$ cat config.mk
export PLATFORM = asap7
export DESIGN_NAME = mem_port_arbiter
export DESIGN_NICKNAME = d
export VERILOG_FILES = /design/src/rtl/mem_arb_pkg.sv /design/src/rtl/mem_port_arbiter_rr_pick.sv /design/src/rtl/mem_port_arbiter.sv
export SDC_FILE = /design/constraint.sdc
export NUM_CORES = 1
export LEC_CHECK = 0
export BUFFER_PORTS_ARGS = -buffer_cell BUFx2_ASAP7_75t_R
export CAP_MARGIN = 20
export CORE_UTILIZATION = 38
export CORNER = TC
export DETAILED_ROUTE_END_ITERATION = 8
export GPL_ROUTABILITY_DRIVEN = 0
export PLACE_DENSITY = 0.88
export SLEW_MARGIN = 30
export SYNTH_ARGS = -nofsm -noshare
export SYNTH_HDL_FRONTEND = slang
export SYNTH_SLANG_ARGS = --single-unit
$ cat constraint.sdc
# times in ps, capacitances in fF
create_clock -name CLOCK_50 -period 225 [get_ports CLOCK_50]
set_input_delay 11.25 -clock CLOCK_50 [delete_from_list [all_inputs] [get_ports CLOCK_50]]
set_output_delay 11.25 -clock CLOCK_50 [all_outputs]
set_load 1 [all_outputs]
$ cat src/rtl/mem_arb_pkg.sv
`default_nettype none
// ============================================================================
// Module      : mem_arb_pkg
// Description : Shared constants, FSM state type and slice helper for the
//               main-memory port arbiter.
// Revision    : 1.0 - initial release
// ============================================================================
package mem_arb_pkg;

    localparam int unsigned c_def_num_req = 4;
    localparam int unsigned c_def_addr_w  = 11;
    localparam int unsigned c_def_data_w  = 32;
    localparam int unsigned c_def_rd_lat  = 1;

    typedef enum logic [1:0] {
        IDLE  = 2'd0,
        GRANT = 2'd1,
        DRAIN = 2'd2
    } arb_state_t;

    // Low bit of requester idx's field inside a flattened per-requester bus.
    function automatic int unsigned slice_lo(input int unsigned idx, input int unsigned width);
        return idx * width;
    endfunction

endpackage
`default_nettype wire

$ cat src/rtl/mem_port_arbiter_rr_pick.sv
`default_nettype none
// ============================================================================
// Module      : rr_pick
// Description : Combinational round-robin picker; first set request bit
//               searching upward from last_owner+1 with wrap.
// Revision    : 1.0 - initial release
// ============================================================================
module rr_pick
    import mem_arb_pkg::*;
#(
    parameter int unsigned NUM_REQ = c_def_num_req
) (
    input  logic [NUM_REQ-1:0]         req,
    input  logic [$clog2(NUM_REQ)-1:0] last_owner,
    output logic [NUM_REQ-1:0]         winner,
    output logic [$clog2(NUM_REQ)-1:0] winner_idx
);

    localparam int unsigned c_idx_w = $clog2(NUM_REQ);

    logic [c_idx_w-1:0] w_cand;
    logic               w_found;

    always_comb begin
        winner     = '0;
        winner_idx = '0;
        w_found    = 1'b0;
        w_cand     = '0;
        for (int k = 1; k <= NUM_REQ; k++) begin
            w_cand = c_idx_w'((int'(last_owner) + k) % NUM_REQ);
            if (!w_found && req[w_cand]) begin
                w_found        = 1'b1;
                winner[w_cand] = 1'b1;
                winner_idx     = w_cand;
            end
        end
    end

endmodule
`default_nettype wire

$ cat src/rtl/mem_port_arbiter.sv
`default_nettype none
// ============================================================================
// Module      : mem_port_arbiter
// Description : Session-based round-robin arbiter for the single-port main
//               memory, with read-data ownership tagging.
//               Optional macro ARB_HOLD_LIMIT_EN caps a session at MAX_HOLD
//               granted cycles.
// Revision    : 1.0 - initial release
// ============================================================================
module mem_port_arbiter
    import mem_arb_pkg::*;
#(
    parameter int unsigned NUM_REQ = c_def_num_req,
    parameter int unsigned ADDR_W  = c_def_addr_w,
    parameter int unsigned DATA_W  = c_def_data_w,
    parameter int unsigned RD_LAT  = c_def_rd_lat
`ifdef ARB_HOLD_LIMIT_EN
    ,
    parameter int unsigned MAX_HOLD = 2048
`endif
) (
    input  logic                      CLOCK_50,
    input  logic                      reset,
    input  logic [NUM_REQ-1:0]        req,
    input  logic [NUM_REQ*ADDR_W-1:0] req_addr,
    input  logic [NUM_REQ*DATA_W-1:0] req_wdata,
    input  logic [NUM_REQ-1:0]        req_we,
    output logic [NUM_REQ-1:0]        grant,
    output logic [NUM_REQ-1:0]        rd_valid,
    output logic [DATA_W-1:0]         rd_data,
    output logic [ADDR_W-1:0]         mem_addr,
    output logic [DATA_W-1:0]         mem_wdata,
    output logic                      mem_we,
    input  logic [DATA_W-1:0]         mem_rdata,
    output logic                      busy
);

    localparam int unsigned c_idx_w = $clog2(NUM_REQ);

    arb_state_t         r_state, w_state_nxt;
    logic [NUM_REQ-1:0] r_grant, w_grant_nxt, w_pick;
    logic [c_idx_w-1:0] r_owner, w_owner_nxt, r_last_owner, w_last_nxt, w_pick_idx;
    logic [1:0]         r_drain, w_drain_nxt;
    logic [ADDR_W-1:0]  r_addr_hold;
    logic [ADDR_W-1:0]  w_addr_arr  [NUM_REQ];
    logic [DATA_W-1:0]  w_wdata_arr [NUM_REQ];
    logic [NUM_REQ-1:0] r_pipe      [RD_LAT];
    logic [NUM_REQ-1:0] w_tag;
    logic               w_own_req, w_own_we, w_mem_we, w_hold_hit, w_leave;

    generate
        for (genvar i = 0; i < NUM_REQ; i++) begin : g_unpack
            assign w_addr_arr[i]  = req_addr[slice_lo(i, ADDR_W) +: ADDR_W];
            assign w_wdata_arr[i] = req_wdata[slice_lo(i, DATA_W) +: DATA_W];
        end
    endgenerate

    rr_pick #(
        .NUM_REQ    (NUM_REQ)
    ) u_rr_pick (
        .req        (req),
        .last_owner (r_last_owner),
        .winner     (w_pick),
        .winner_idx (w_pick_idx)
    );

    assign w_own_req = req[r_owner];
    assign w_own_we  = req_we[r_owner];
    // A write presented in the cycle req drops must not reach the RAM.
    assign w_mem_we  = (r_state == GRANT) && w_own_req && w_own_we && !reset;
    assign w_leave   = (r_state == GRANT) && (!w_own_req || w_hold_hit);

`ifdef ARB_HOLD_LIMIT_EN
    localparam int unsigned c_hold_w = $clog2(MAX_HOLD);

    logic [c_hold_w-1:0] r_hold;

    always_ff @(posedge CLOCK_50) begin
        if (reset || r_state != GRANT || w_leave)
            r_hold <= '0;
        else
            r_hold <= r_hold + c_hold_w'(1);
    end

    assign w_hold_hit = (r_hold == c_hold_w'(MAX_HOLD - 1));
`else
    assign w_hold_hit = 1'b0;
`endif

    always_comb begin
        w_state_nxt = r_state;
        w_grant_nxt = r_grant;
        w_owner_nxt = r_owner;
        w_last_nxt  = r_last_owner;
        w_drain_nxt = r_drain;
        case (r_state)
            IDLE: begin
                if (|req) begin
                    w_state_nxt = GRANT;
                    w_grant_nxt = w_pick;
                    w_owner_nxt = w_pick_idx;
                end
            end
            GRANT: begin
                if (w_leave) begin
                    w_state_nxt = DRAIN;
                    w_grant_nxt = '0;
                    w_last_nxt  = r_owner;
                    w_drain_nxt = 2'(RD_LAT - 1);
                end
            end
            DRAIN: begin
                if (r_drain == 2'd0)
                    w_state_nxt = IDLE;
                else
                    w_drain_nxt = r_drain - 2'd1;
            end
            default: begin
                w_state_nxt = IDLE;
                w_grant_nxt = '0;
            end
        endcase
    end

    always_ff @(posedge CLOCK_50) begin
        if (reset) begin
            r_state      <= IDLE;
            r_grant      <= '0;
            r_owner      <= '0;
            r_last_owner <= c_idx_w'(NUM_REQ - 1);
            r_drain      <= '0;
            r_addr_hold  <= '0;
        end else begin
            r_state      <= w_state_nxt;
            r_grant      <= w_grant_nxt;
            r_owner      <= w_owner_nxt;
            r_last_owner <= w_last_nxt;
            r_drain      <= w_drain_nxt;
            if (r_state == GRANT)
                r_addr_hold <= w_addr_arr[r_owner];
        end
    end

    // Only genuine reads of the current owner are tagged for read-back.
    assign w_tag = (r_state == GRANT && w_own_req && !w_mem_we) ? r_grant : '0;

    always_ff @(posedge CLOCK_50) begin
        if (reset) begin
            for (int i = 0; i < RD_LAT; i++)
                r_pipe[i] <= '0;
        end else begin
            r_pipe[0] <= w_tag;
            for (int i = 1; i < RD_LAT; i++)
                r_pipe[i] <= r_pipe[i-1];
        end
    end

    assign grant     = r_grant;
    assign rd_valid  = r_pipe[RD_LAT-1];
    assign rd_data   = mem_rdata;
    assign mem_addr  = (r_state == GRANT) ? w_addr_arr[r_owner] : r_addr_hold;
    assign mem_wdata = (r_state == GRANT) ? w_wdata_arr[r_owner] : '0;
    assign mem_we    = w_mem_we;
    assign busy      = (r_state != IDLE);

endmodule
`default_nettype wire

==> flow_metrics.env, run 1 <==
export IMPL_die_h_um=13.3
export IMPL_antenna_cells=0
export IMPL_drive_gt1_share_pct=66.9
export IMPL_vias=5322
export IMPL_synth_largest_area_cell="DFFHQNx1"
export IMPL_p_total_w=0.000946
export IMPL_initial_core_util_pct=38.9
export IMPL_wl_m4_um=224
export IMPL_pre_cts_slack_ps=-44.0
export IMPL_area_growth_pct=49.0
export IMPL_slowest_stage="DFFHQNx3"
export IMPL_path_cells="BUFx6f -> BUFx12f -> BUFx12f -> AND2x2 -> AO21x1 -> OR2x2 -> OA211x2 -> BUFx3"
export IMPL_synth_avg_cell_area_um2=0.0985
export IMPL_critPathArrivalTime_ps=324
export IMPL_fin_hold_ws_ps=0.512
export IMPL_cts_tree="built"
export IMPL_crit_top_cell="BUFx12f"
export IMPL_io_pins=299
export IMPL_cp_startpoint="r_owner[0]"
export IMPL_dieWidth_um=13.3
export IMPL_cts_buffers_inserted=3
export IMPL_drv_slew=0
export IMPL_hpwl_um=1220
export IMPL_wirelength_um=1650
export IMPL_cp_start_kind="register"
export IMPL_ir_drop_v=0.00785
export IMPL_timing_rr_start="r_owner[0]"
export IMPL_cts_max_path_buffers=2
export IMPL_finalSetupViolations=69
export IMPL_fmax_mhz=2980
export IMPL_final_common_cell="BUFx2"
export IMPL_synth_nets=705
export IMPL_p_leak_nw=72.5
export IMPL_avgRoutedWirePerCell_um=2.07
export IMPL_slew_headroom_pct=82.2
export IMPL_rsz0062_at_grt="true"
export IMPL_yosysSeqAreaShare_pct=16.3
export IMPL_nets=931
export IMPL_clk_latency_ps=57
export IMPL_fp_row_count=41
export IMPL_wl_m3_um=745
export IMPL_core_um2=124
export IMPL_hold_class="in -> reg"
export IMPL_drtAntennaViolNets=0
export IMPL_synthTopCellsByArea="DFFHQNx1, OA211x2, AND2x2, AO21x1, BUFx2"
export IMPL_hold_violations=0
export IMPL_drc=0
export IMPL_viasPerCell=6.67
export IMPL_required_ps=214
export IMPL_h_tree_depth=1
export IMPL_outcome="finished with violations"
export IMPL_drtIter0Drc=76
export IMPL_synth_top_area_share_pct=16.3
export IMPL_cts_root_buf="BUFx4"
export IMPL_power_per_cell_area_mw_per_mm2=13100
export IMPL_skew_ps=4.21
export IMPL_path_class="reg -> out"
export IMPL_period_minus_slack_ps=335
export IMPL_grt_remaining_overflow=0
export IMPL_syn_inst=491
export IMPL_cp_buffers_inverters=4
export IMPL_portBuffers=234
export IMPL_grt_pass1_wl_um=2470
export IMPL_dpl_cell_area_um2=65.9
export IMPL_dieArea_um2=176
export IMPL_cp_top_family="buffers and inverters"
export IMPL_yosys_warnings=1
export IMPL_wl_m2_um=500
export IMPL_layout_common_cells="BUFx2, AO21x1, AND2x2"
export IMPL_grt_pass1_vias=5078
export IMPL_fillers=670
export IMPL_grt_start_max_net_pins=26
export IMPL_track_usage_pct=10.7
export IMPL_timing_final_ws_setup_ps=-110
export IMPL_critPathMaxFanout=8
export IMPL_yosysUniqueCellTypes=25
export IMPL_maxUsedRoutingLayer="M6"
export IMPL_syn_area_um2=48.4
export IMPL_end_kind="output port"
export IMPL_cpPeakStageDelay_ps=80
export IMPL_violations="negative setup slack"
export IMPL_clock_sinks=27
export IMPL_design_area_um2=72.1
export IMPL_dr_pass1_iters=4
export IMPL_hold_path_startpoint="reset"
export IMPL_clk_pin_slew_ps=31
export IMPL_worstMarginPinSlew_ps=57.0
export IMPL_synth_seq_cells=27
export IMPL_fin_crit_sh_pct=149
export IMPL_drv_cap=0
[area by class of cell]
class	count	area, um^2	share of cell area [%]
Sequential cell	27	7.90	11.0
Clock buffer	3	0.306	0.425
Clock inverter	1	0.117	0.162
Multi-Input combinational cell	347	33.8	46.9
Inverter	46	2.08	2.89
Timing Repair Buffer	292	25.5	35.3
Tap cell	82	2.39	3.32
[cells by family (layout without fill, tap and decap cells)]
logic type	count (synthesis)	count (layout)	share of synthesized area [%]
buffers and inverters	117	342	15.3
AOI/OAI and AO/OA	168	168	35.9
and+or+nand+nor	179	179	32.5
DFF	27	27	16.3
[worst register-to-register path: stages, from the launching register on]
cell	delay, ps
DFFHQNx3	73
BUFx6f	23
BUFx3	17
BUFx6f	19
NAND2x2	10
OA211x2	36
BUFx3	21
OR3x1	38
OR3x2	48
NOR2x1	15
[registers in the layout, indices dropped and copies added, names as in the netlist]
register      count
r_addr_hold      11
grant             4
r_pipe            4
r_drain           2
r_last_owner      2
r_owner           2
r_state           2
[cell usage after synthesis, drive strengths merged]
library cell,count
AND4,4
AO22,2
OAI22,1
NAND2,37
INV,46
DFFHQN,27
AND2,78
NOR2,10
OAI21,13
OR4,1
OA21,5
OR3,15
AO21,78
OA211,60
AND3,2
AO222,1
BUF,71
AO32,4
AOI21,4
OR2,32
[repair_timing]
action                                 4_1_cts  5_1_grt
endpoints found under the hold margin        7        0
hold buffers                                 3        0
setup endpoints to repair                   68       69
resized for setup                           38       38
pin swaps                                   15       23
cloned                                       6        4
setup buffers                               11        3
[final timing paths]
kind	endpoint	cells after the start	slack, ps
setup / recovery	mem_wdata[19]	8	-110
hold / removal	r_last_owner[1]	3	0.5
hold reg to reg	r_pipe[0][0]	1	56
setup reg to reg	r_pipe[0][1]	9	-85
[where the power goes]
part           leakage [nW]  internal [W]  switching [W]
registers              6.10      0.000169      0.0000113
clock network         0.512     0.0000277      0.0000482
logic                  65.9      0.000412       0.000278
total                  72.5      0.000608       0.000337
[routing by layer]
layer,GRT usage (%),up-vias
M2,20.8,2560
M7,0,-
M1,-,2074
M6,0.840,0
M3,20.7,476
M4,4.45,196
M5,6.26,16
[stage by stage]
step	setup TNS (ps)	util [%]	std cells
finish	-6124	58.0	798
global route	-6471	58.0	798
CTS	-5774	56.4	792
detailed placement	-2354	53.0	768
global placement	-2273	53.0	768
floorplan	-236	-	491
No activity file was read; power rests on OpenSTA's default activity.
==> run 2, diff against run 1 <==
- MAX_ROUTING_LAYER: default -> M5
==> run 2 against run 1 <==
Net effect: the flow still finishes with violations (negative setup slack); hold slack better by 0.16 ps; fmax rose by 0.13%; critical path depth down 2; first-iteration DRC count increased by 61%; sequential power is essentially flat; final area shrank 0.89%; sequential share of layout area is 0.098 points higher; combinational power shrank 3.5%; via count is 0.66% lower; count of clock-buffer cells in the layout increased by 1; non-clock buffer count down 7; utilization shrank 0.52 points; critical path type unchanged; largest cell class unchanged.
==> flow_metrics.env, run 2 (same netlist as run 1, synthesis figures left out) <==
export IMPL_cts_tree="built"
export IMPL_drv_cap=0
export IMPL_violations="negative setup slack"
export IMPL_track_usage_pct=13.3
export IMPL_fmax_mhz=2990
export IMPL_viasPerCell=6.68
export IMPL_fp_row_count=41
export IMPL_fin_crit_sh_pct=149
export IMPL_cp_start_kind="register"
export IMPL_fin_hold_ws_ps=0.676
export IMPL_wl_m4_um=203
export IMPL_drc=0
export IMPL_layout_common_cells="BUFx2, AO21x1, AND2x2, OA211x2, BUFx3"
export IMPL_final_common_cell="BUFx2"
export IMPL_outcome="finished with violations"
export IMPL_end_kind="output port"
export IMPL_path_class="reg -> out"
export IMPL_h_tree_depth=1
export IMPL_grt_pass1_vias=4936
export IMPL_seqCellArea_um2=7.90
export IMPL_drtIter0Drc=122
export IMPL_vias=5287
export IMPL_power_per_cell_area_mw_per_mm2=13500
export IMPL_antenna_cells=0
export IMPL_period_minus_slack_ps=335
export IMPL_wl_m2_um=513
export IMPL_grt_remaining_overflow=0
export IMPL_pre_cts_slack_ps=-42.8
export IMPL_drv_slew=0
export IMPL_dieArea_um2=176
export IMPL_fin_tns_setup_ps=-5892
export IMPL_clock_sinks=27
export IMPL_fillers=674
export IMPL_wl_m3_um=728
export IMPL_grt_start_max_net_pins=34
export IMPL_multi_input_area_um2=34.2
export IMPL_nets=924
export IMPL_clk_latency_ps=57
export IMPL_avgRoutedWirePerCell_um=2.04
export IMPL_worstMarginPinSlew_ps=58.0
export IMPL_finalSetupViolations=69
export IMPL_wirelength_um=1610
export IMPL_hold_class="in -> reg"
export IMPL_finalNonFillerCells=791
export IMPL_largest_reg_flops=11
export IMPL_dieWidth_um=13.3
export IMPL_critPathArrivalTime_ps=324
export IMPL_placed_cells=768
export IMPL_dr_pass1_iters=2
export IMPL_hold_violations=0
export IMPL_hpwl_um=1220
export IMPL_fin_util_pct=57.4
export IMPL_portBuffers=234
export IMPL_timing_final_ws_setup_ps=-110
export IMPL_clk_pin_slew_ps=31
export IMPL_area_growth_pct=47.7
export IMPL_slew_headroom_pct=81.9
export IMPL_ir_drop_v=0.00901
export IMPL_die_h_um=13.3
export IMPL_drive_gt1_share_pct=66.1
export IMPL_regMostFlops="r_addr_hold"
export IMPL_initial_core_util_pct=38.9
export IMPL_skew_ps=4.15
export IMPL_io_pins=299
export IMPL_cts_buffers_inserted=3
export IMPL_p_leak_nw=71.1
export IMPL_grt_pass1_wl_um=2370
export IMPL_core_um2=124
export IMPL_required_ps=214
export IMPL_rsz0062_at_grt="true"
export IMPL_drtAntennaViolNets=0
export IMPL_critPathMaxFanout=25
export IMPL_cts_root_buf="BUFx4"
export IMPL_cts_max_path_buffers=2
run 2: what timing repair did:
item                       4_1_cts  5_1_grt
gates cloned                     2        4
setup buffers                    5        7
resized for setup               42       32
pin swaps                       10       24
hold endpoints to repair         6        0
setup endpoints to repair       68       69
hold buffers                     2        0
run 2: final cells by class:
class                   instances  area share (%)
repair buffers                285            33.8
inverters                      46            2.88
clock buffers                   4            1.04
well taps                      82            3.35
flip-flops and latches         27            11.1
multi-input cells             347            47.8
run 2: worst max-delay path, stage by stage, from the launching register on:
cell      delay, ps
DFFHQNx3         89
BUFx16f          34
AND2x2           30
AO21x1           24
OR2x2            23
OA211x2          34
BUFx2            21
run 2: path summary, 6_finish.rpt:
check,startpoint,end,slack [ps],cells past startpoint
max,r_owner[0],mem_wdata[7],-110,6
min,req[3],grant[3],0.7,3
max reg2reg,r_owner[0],r_pipe[0][0],-80,8
min reg2reg,grant[3],r_pipe[0][3],54,1
run 2: power breakdown:
part	internal [W]	switching, W	leakage (nW)
sequential	0.000169	0.0000127	6.10
clock	0.0000685	0.0000459	1.07
combinational	0.000397	0.000269	64.0
run 2: stage by stage:
| stage | instance area [um^2] | total power, W |
|---|---|---|
| floorplan | 48.4 | 0.000605 |
| global placement | 65.9 | 0.000761 |
| detailed placement | 65.9 | 0.000765 |
| CTS | 69.1 | 0.000924 |
| global route | 71.4 | 0.000997 |
| finish | 71.4 | 0.000962 |
run 2: layer usage:
layer | up-vias | share of wire [%] | global-route usage [%]
M7 | - | 0 | -
M6 | 0 | 0 | -
M5 | 0 | 10 | 6.33
M4 | 203 | 13 | 4.16
M3 | 480 | 45 | 19.4
M2 | 2544 | 32 | 20.5
M1 | 2060 | - | -
==> run 3, diff against run 2 <==
- CORE_ASPECT_RATIO: default -> 0.7
- CORE_UTILIZATION: 38 -> 39
- SYNTH_HIERARCHICAL: default -> 1
- SYNTH_MINIMUM_KEEP_SIZE: default -> 0
- TNS_END_PERCENT: default -> 30
==> run 3 against run 2 <==
Net effect: the flow still finishes with violations (negative setup slack); global-route usage up 0.20 points; count of clock-buffer cells in the layout did not move; setup slack improved by 20 ps; combinational power increased by 76%; synthesized cell count grew 1.6%; via count increased by 3.4%; register-to-register slack better by 24 ps; first-iteration DRC count decreased by 16%; utilization decreased by 0.48 points; die area up 3.8%; final area rose by 3.4%; synthesized area increased by 6.7%; highest routed layer unchanged.
==> flow_metrics.env, run 3 <==
export IMPL_nets=942
export IMPL_switchingPower_w=0.000559
export IMPL_critPathArrivalTime_ps=303
export IMPL_crit_top_cell="BUFx6f"
export IMPL_skew_ps=3.13
export IMPL_yosysUniqueCellTypes=35
export IMPL_final_common_cell="BUFx2"
export IMPL_grt_pass1_wl_um=2480
export IMPL_maxUsedRoutingLayer="M5"
export IMPL_track_usage_pct=13.5
export IMPL_synth_top_area_share_pct=15.2
export IMPL_multi_input_area_um2=36.7
export IMPL_p_clk_share_pct=4.8
export IMPL_cts_max_path_buffers=2
export IMPL_wl_m4_um=259
export IMPL_synth_seq_cells=27
export IMPL_yosysSeqAreaShare_pct=15.2
export IMPL_cts_tree="built"
export IMPL_dr_pass1_iters=4
export IMPL_synthAdderAreaFrac_pct=0
export IMPL_regMostFlops="r_addr_hold"
export IMPL_clk_latency_ps=54
export IMPL_critPathMaxFanout=10
export IMPL_violations="negative setup slack"
export IMPL_syn_area_um2=51.6
export IMPL_initial_core_util_pct=39.8
export IMPL_path_class="reg -> out"
export IMPL_period_minus_slack_ps=315
export IMPL_cts_root_buf="BUFx4"
export IMPL_drtIter0Drc=102
export IMPL_area_growth_pct=43.0
export IMPL_grt_remaining_overflow=0
export IMPL_synth_simple_area_share_pct=30.0
export IMPL_die_h_um=11.6
export IMPL_fmax_mhz=3180
export IMPL_slowest_stage="DFFHQNx2"
export IMPL_dieWidth_um=15.8
export IMPL_viasPerCell=6.86
export IMPL_fin_crit_sh_pct=140
export IMPL_cp_top_family="buffers and inverters"
export IMPL_yosys_warnings=33
export IMPL_seq_power_share_pct=14.5
export IMPL_vias=5468
export IMPL_hold_class="in -> reg"
export IMPL_timing_final_ws_setup_ps=-89.7
export IMPL_fillers=683
export IMPL_dpl_cell_area_um2=69.5
export IMPL_syn_inst=499
export IMPL_wirelength_um=1630
export IMPL_p_int_w=0.000892
export IMPL_clock_sinks=27
export IMPL_wl_m2_um=599
export IMPL_grt_pass1_vias=5117
export IMPL_p_leak_nw=72.5
export IMPL_required_ps=214
export IMPL_synth_xor_area_share_pct=0
export IMPL_h_tree_depth=1
export IMPL_cp_start_kind="register"
export IMPL_synthTopCellsByArea="DFFHQNx1, AND2x2, AO21x1, OA211x2, BUFx2"
export IMPL_synth_avg_cell_area_um2=0.103
export IMPL_p_sw_share_pct=38.5
export IMPL_rsz0062_at_grt="true"
export IMPL_cp_buffers_inverters=4
export IMPL_synth_nets=713
export IMPL_seqCellArea_um2=7.89
export IMPL_synth_comb_area_leader="compound AO/OA/AOI/OAI gates"
export IMPL_ir_drop_v=0.00542
export IMPL_outcome="finished with violations"
export IMPL_async_flop_share_pct=0
export IMPL_grt_start_max_net_pins=26
export IMPL_combPwrFrac_pct=80.6
export IMPL_hpwl_um=1310
export IMPL_avgRoutedWirePerCell_um=2.05
export IMPL_design_area_um2=73.8
export IMPL_largest_reg_flops=11
export IMPL_drc=0
export IMPL_synthTopCellsByCount="AND2x2, AO21x1, BUFx2"
export IMPL_dieArea_um2=183
export IMPL_worstMarginPinSlew_ps=97.5
export IMPL_fp_row_count=35
export IMPL_layout_common_cells="BUFx2, AO21x1, AND2x2"
export IMPL_wl_m3_um=644
export IMPL_hold_violations=0
export IMPL_fin_hold_ws_ps=6.65
export IMPL_power_per_cell_area_mw_per_mm2=19700
export IMPL_path_cells="BUFx6f -> BUFx12f -> BUFx6f -> NAND2x1 -> OA211x2 -> AO21x1 -> AOI21x1 -> BUFx2"
export IMPL_antenna_cells=0
export IMPL_clk_pin_slew_ps=28
export IMPL_drtAntennaViolNets=0
export IMPL_cpPeakStageDelay_ps=70
export IMPL_io_pins=299
export IMPL_drv_cap=0
export IMPL_hold_path_startpoint="req_addr[7]"
export IMPL_drive_gt1_share_pct=69.1
export IMPL_cp_startpoint="r_owner[1]"
export IMPL_fin_tns_setup_ps=-4500
export IMPL_portBuffers=234
export IMPL_end_kind="output port"
export IMPL_synth_flop_cell="DFFHQNx1"
export IMPL_drv_slew=0
export IMPL_synth_largest_area_cell="DFFHQNx1"
export IMPL_slew_headroom_pct=69.5
export IMPL_finalSetupViolations=69
export IMPL_cts_buffers_inserted=3
export IMPL_synth_compound_area_share_pct=40.6
export IMPL_core_um2=130
export IMPL_timing_rr_start="r_owner[1]"
==> run 3: cell types whose count changed after synthesis, moves of 7 or more <==
cell,delta
OA211x2,-11
AOI211x1,+13
NOR2x1,-7
AOI21x1,+8
INVx1,-11
NAND2x1,-13
OR3x1,-10
OR2x2,+14
==> run 3: cells by family after synthesis <==
kind of cell    Yosys count
flops                    27
buf+inv                 109
compound gates          190
simple gates            173
==> run 3: layout make-up <==
| class | instances | area share (%) |
|---|---|---|
| Timing Repair Buffer | 297 | 34.0 |
| Clock buffer | 4 | 0.513 |
| Tap cell | 70 | 2.76 |
| Sequential cell | 27 | 10.7 |
| Multi-Input combinational cell | 363 | 49.7 |
| Inverter | 36 | 2.29 |
==> run 3: worst min-delay path, delay by kind of cell <==
kind                   cells  cell delay, ps
AO/OA/AOI/OAI              3              49
buffers and inverters      1              16
==> run 3: power groups by stage <==
stage                     clock network (W)  registers, W  logic [W]
after detailed placement                  0      0.000218    0.00103
after floorplan                           0      0.000215   0.000765
final                             0.0000703      0.000211    0.00117
after global routing              0.0000751      0.000212    0.00122
after CTS                         0.0000708      0.000210    0.00116
after global placement                    0      0.000218    0.00102
==> run 3: through the flow <==
step / power (W) / utilization [%] / std cells / setup WS [ps]
after floorplan: 0.000980 / - / 499 / -12.6
after global placement: 0.00124 / 53.6 / 772 / -25.5
after detailed placement: 0.00125 / 53.6 / 772 / -30.3
after CTS: 0.00144 / 56.6 / 794 / -87.8
after global routing: 0.00151 / 57.0 / 797 / -98.4
final: 0.00145 / 57.0 / 797 / -89.7
==> run 3: final timing paths <==
kind                    endpoint  slack [ps]  cells after the start
setup reg to reg  r_addr_hold[0]         -55                      9
hold / removal    r_addr_hold[7]           7                      4
setup / recovery     mem_addr[0]         -90                      8
hold reg to reg         grant[3]          51                      1
==> run 3: repair_timing <==
action	4_1_cts	5_1_grt
gates resized for setup	55	5
hold buffers	2	0
gates cloned	4	0
setup endpoints to repair	68	70
setup buffers	12	3
endpoints found under the hold margin	3	0
pin swaps	4	2
==> run 3: routing by layer <==
| metal | vias to the layer above | track usage (%) |
|---|---|---|
| M6 | 0 | - |
| M1 | 2134 | - |
| M2 | 2648 | 24.9 |
| M7 | - | - |
| M3 | 493 | 17.7 |
| M4 | 193 | 4.23 |
| M5 | 0 | 4.26 |
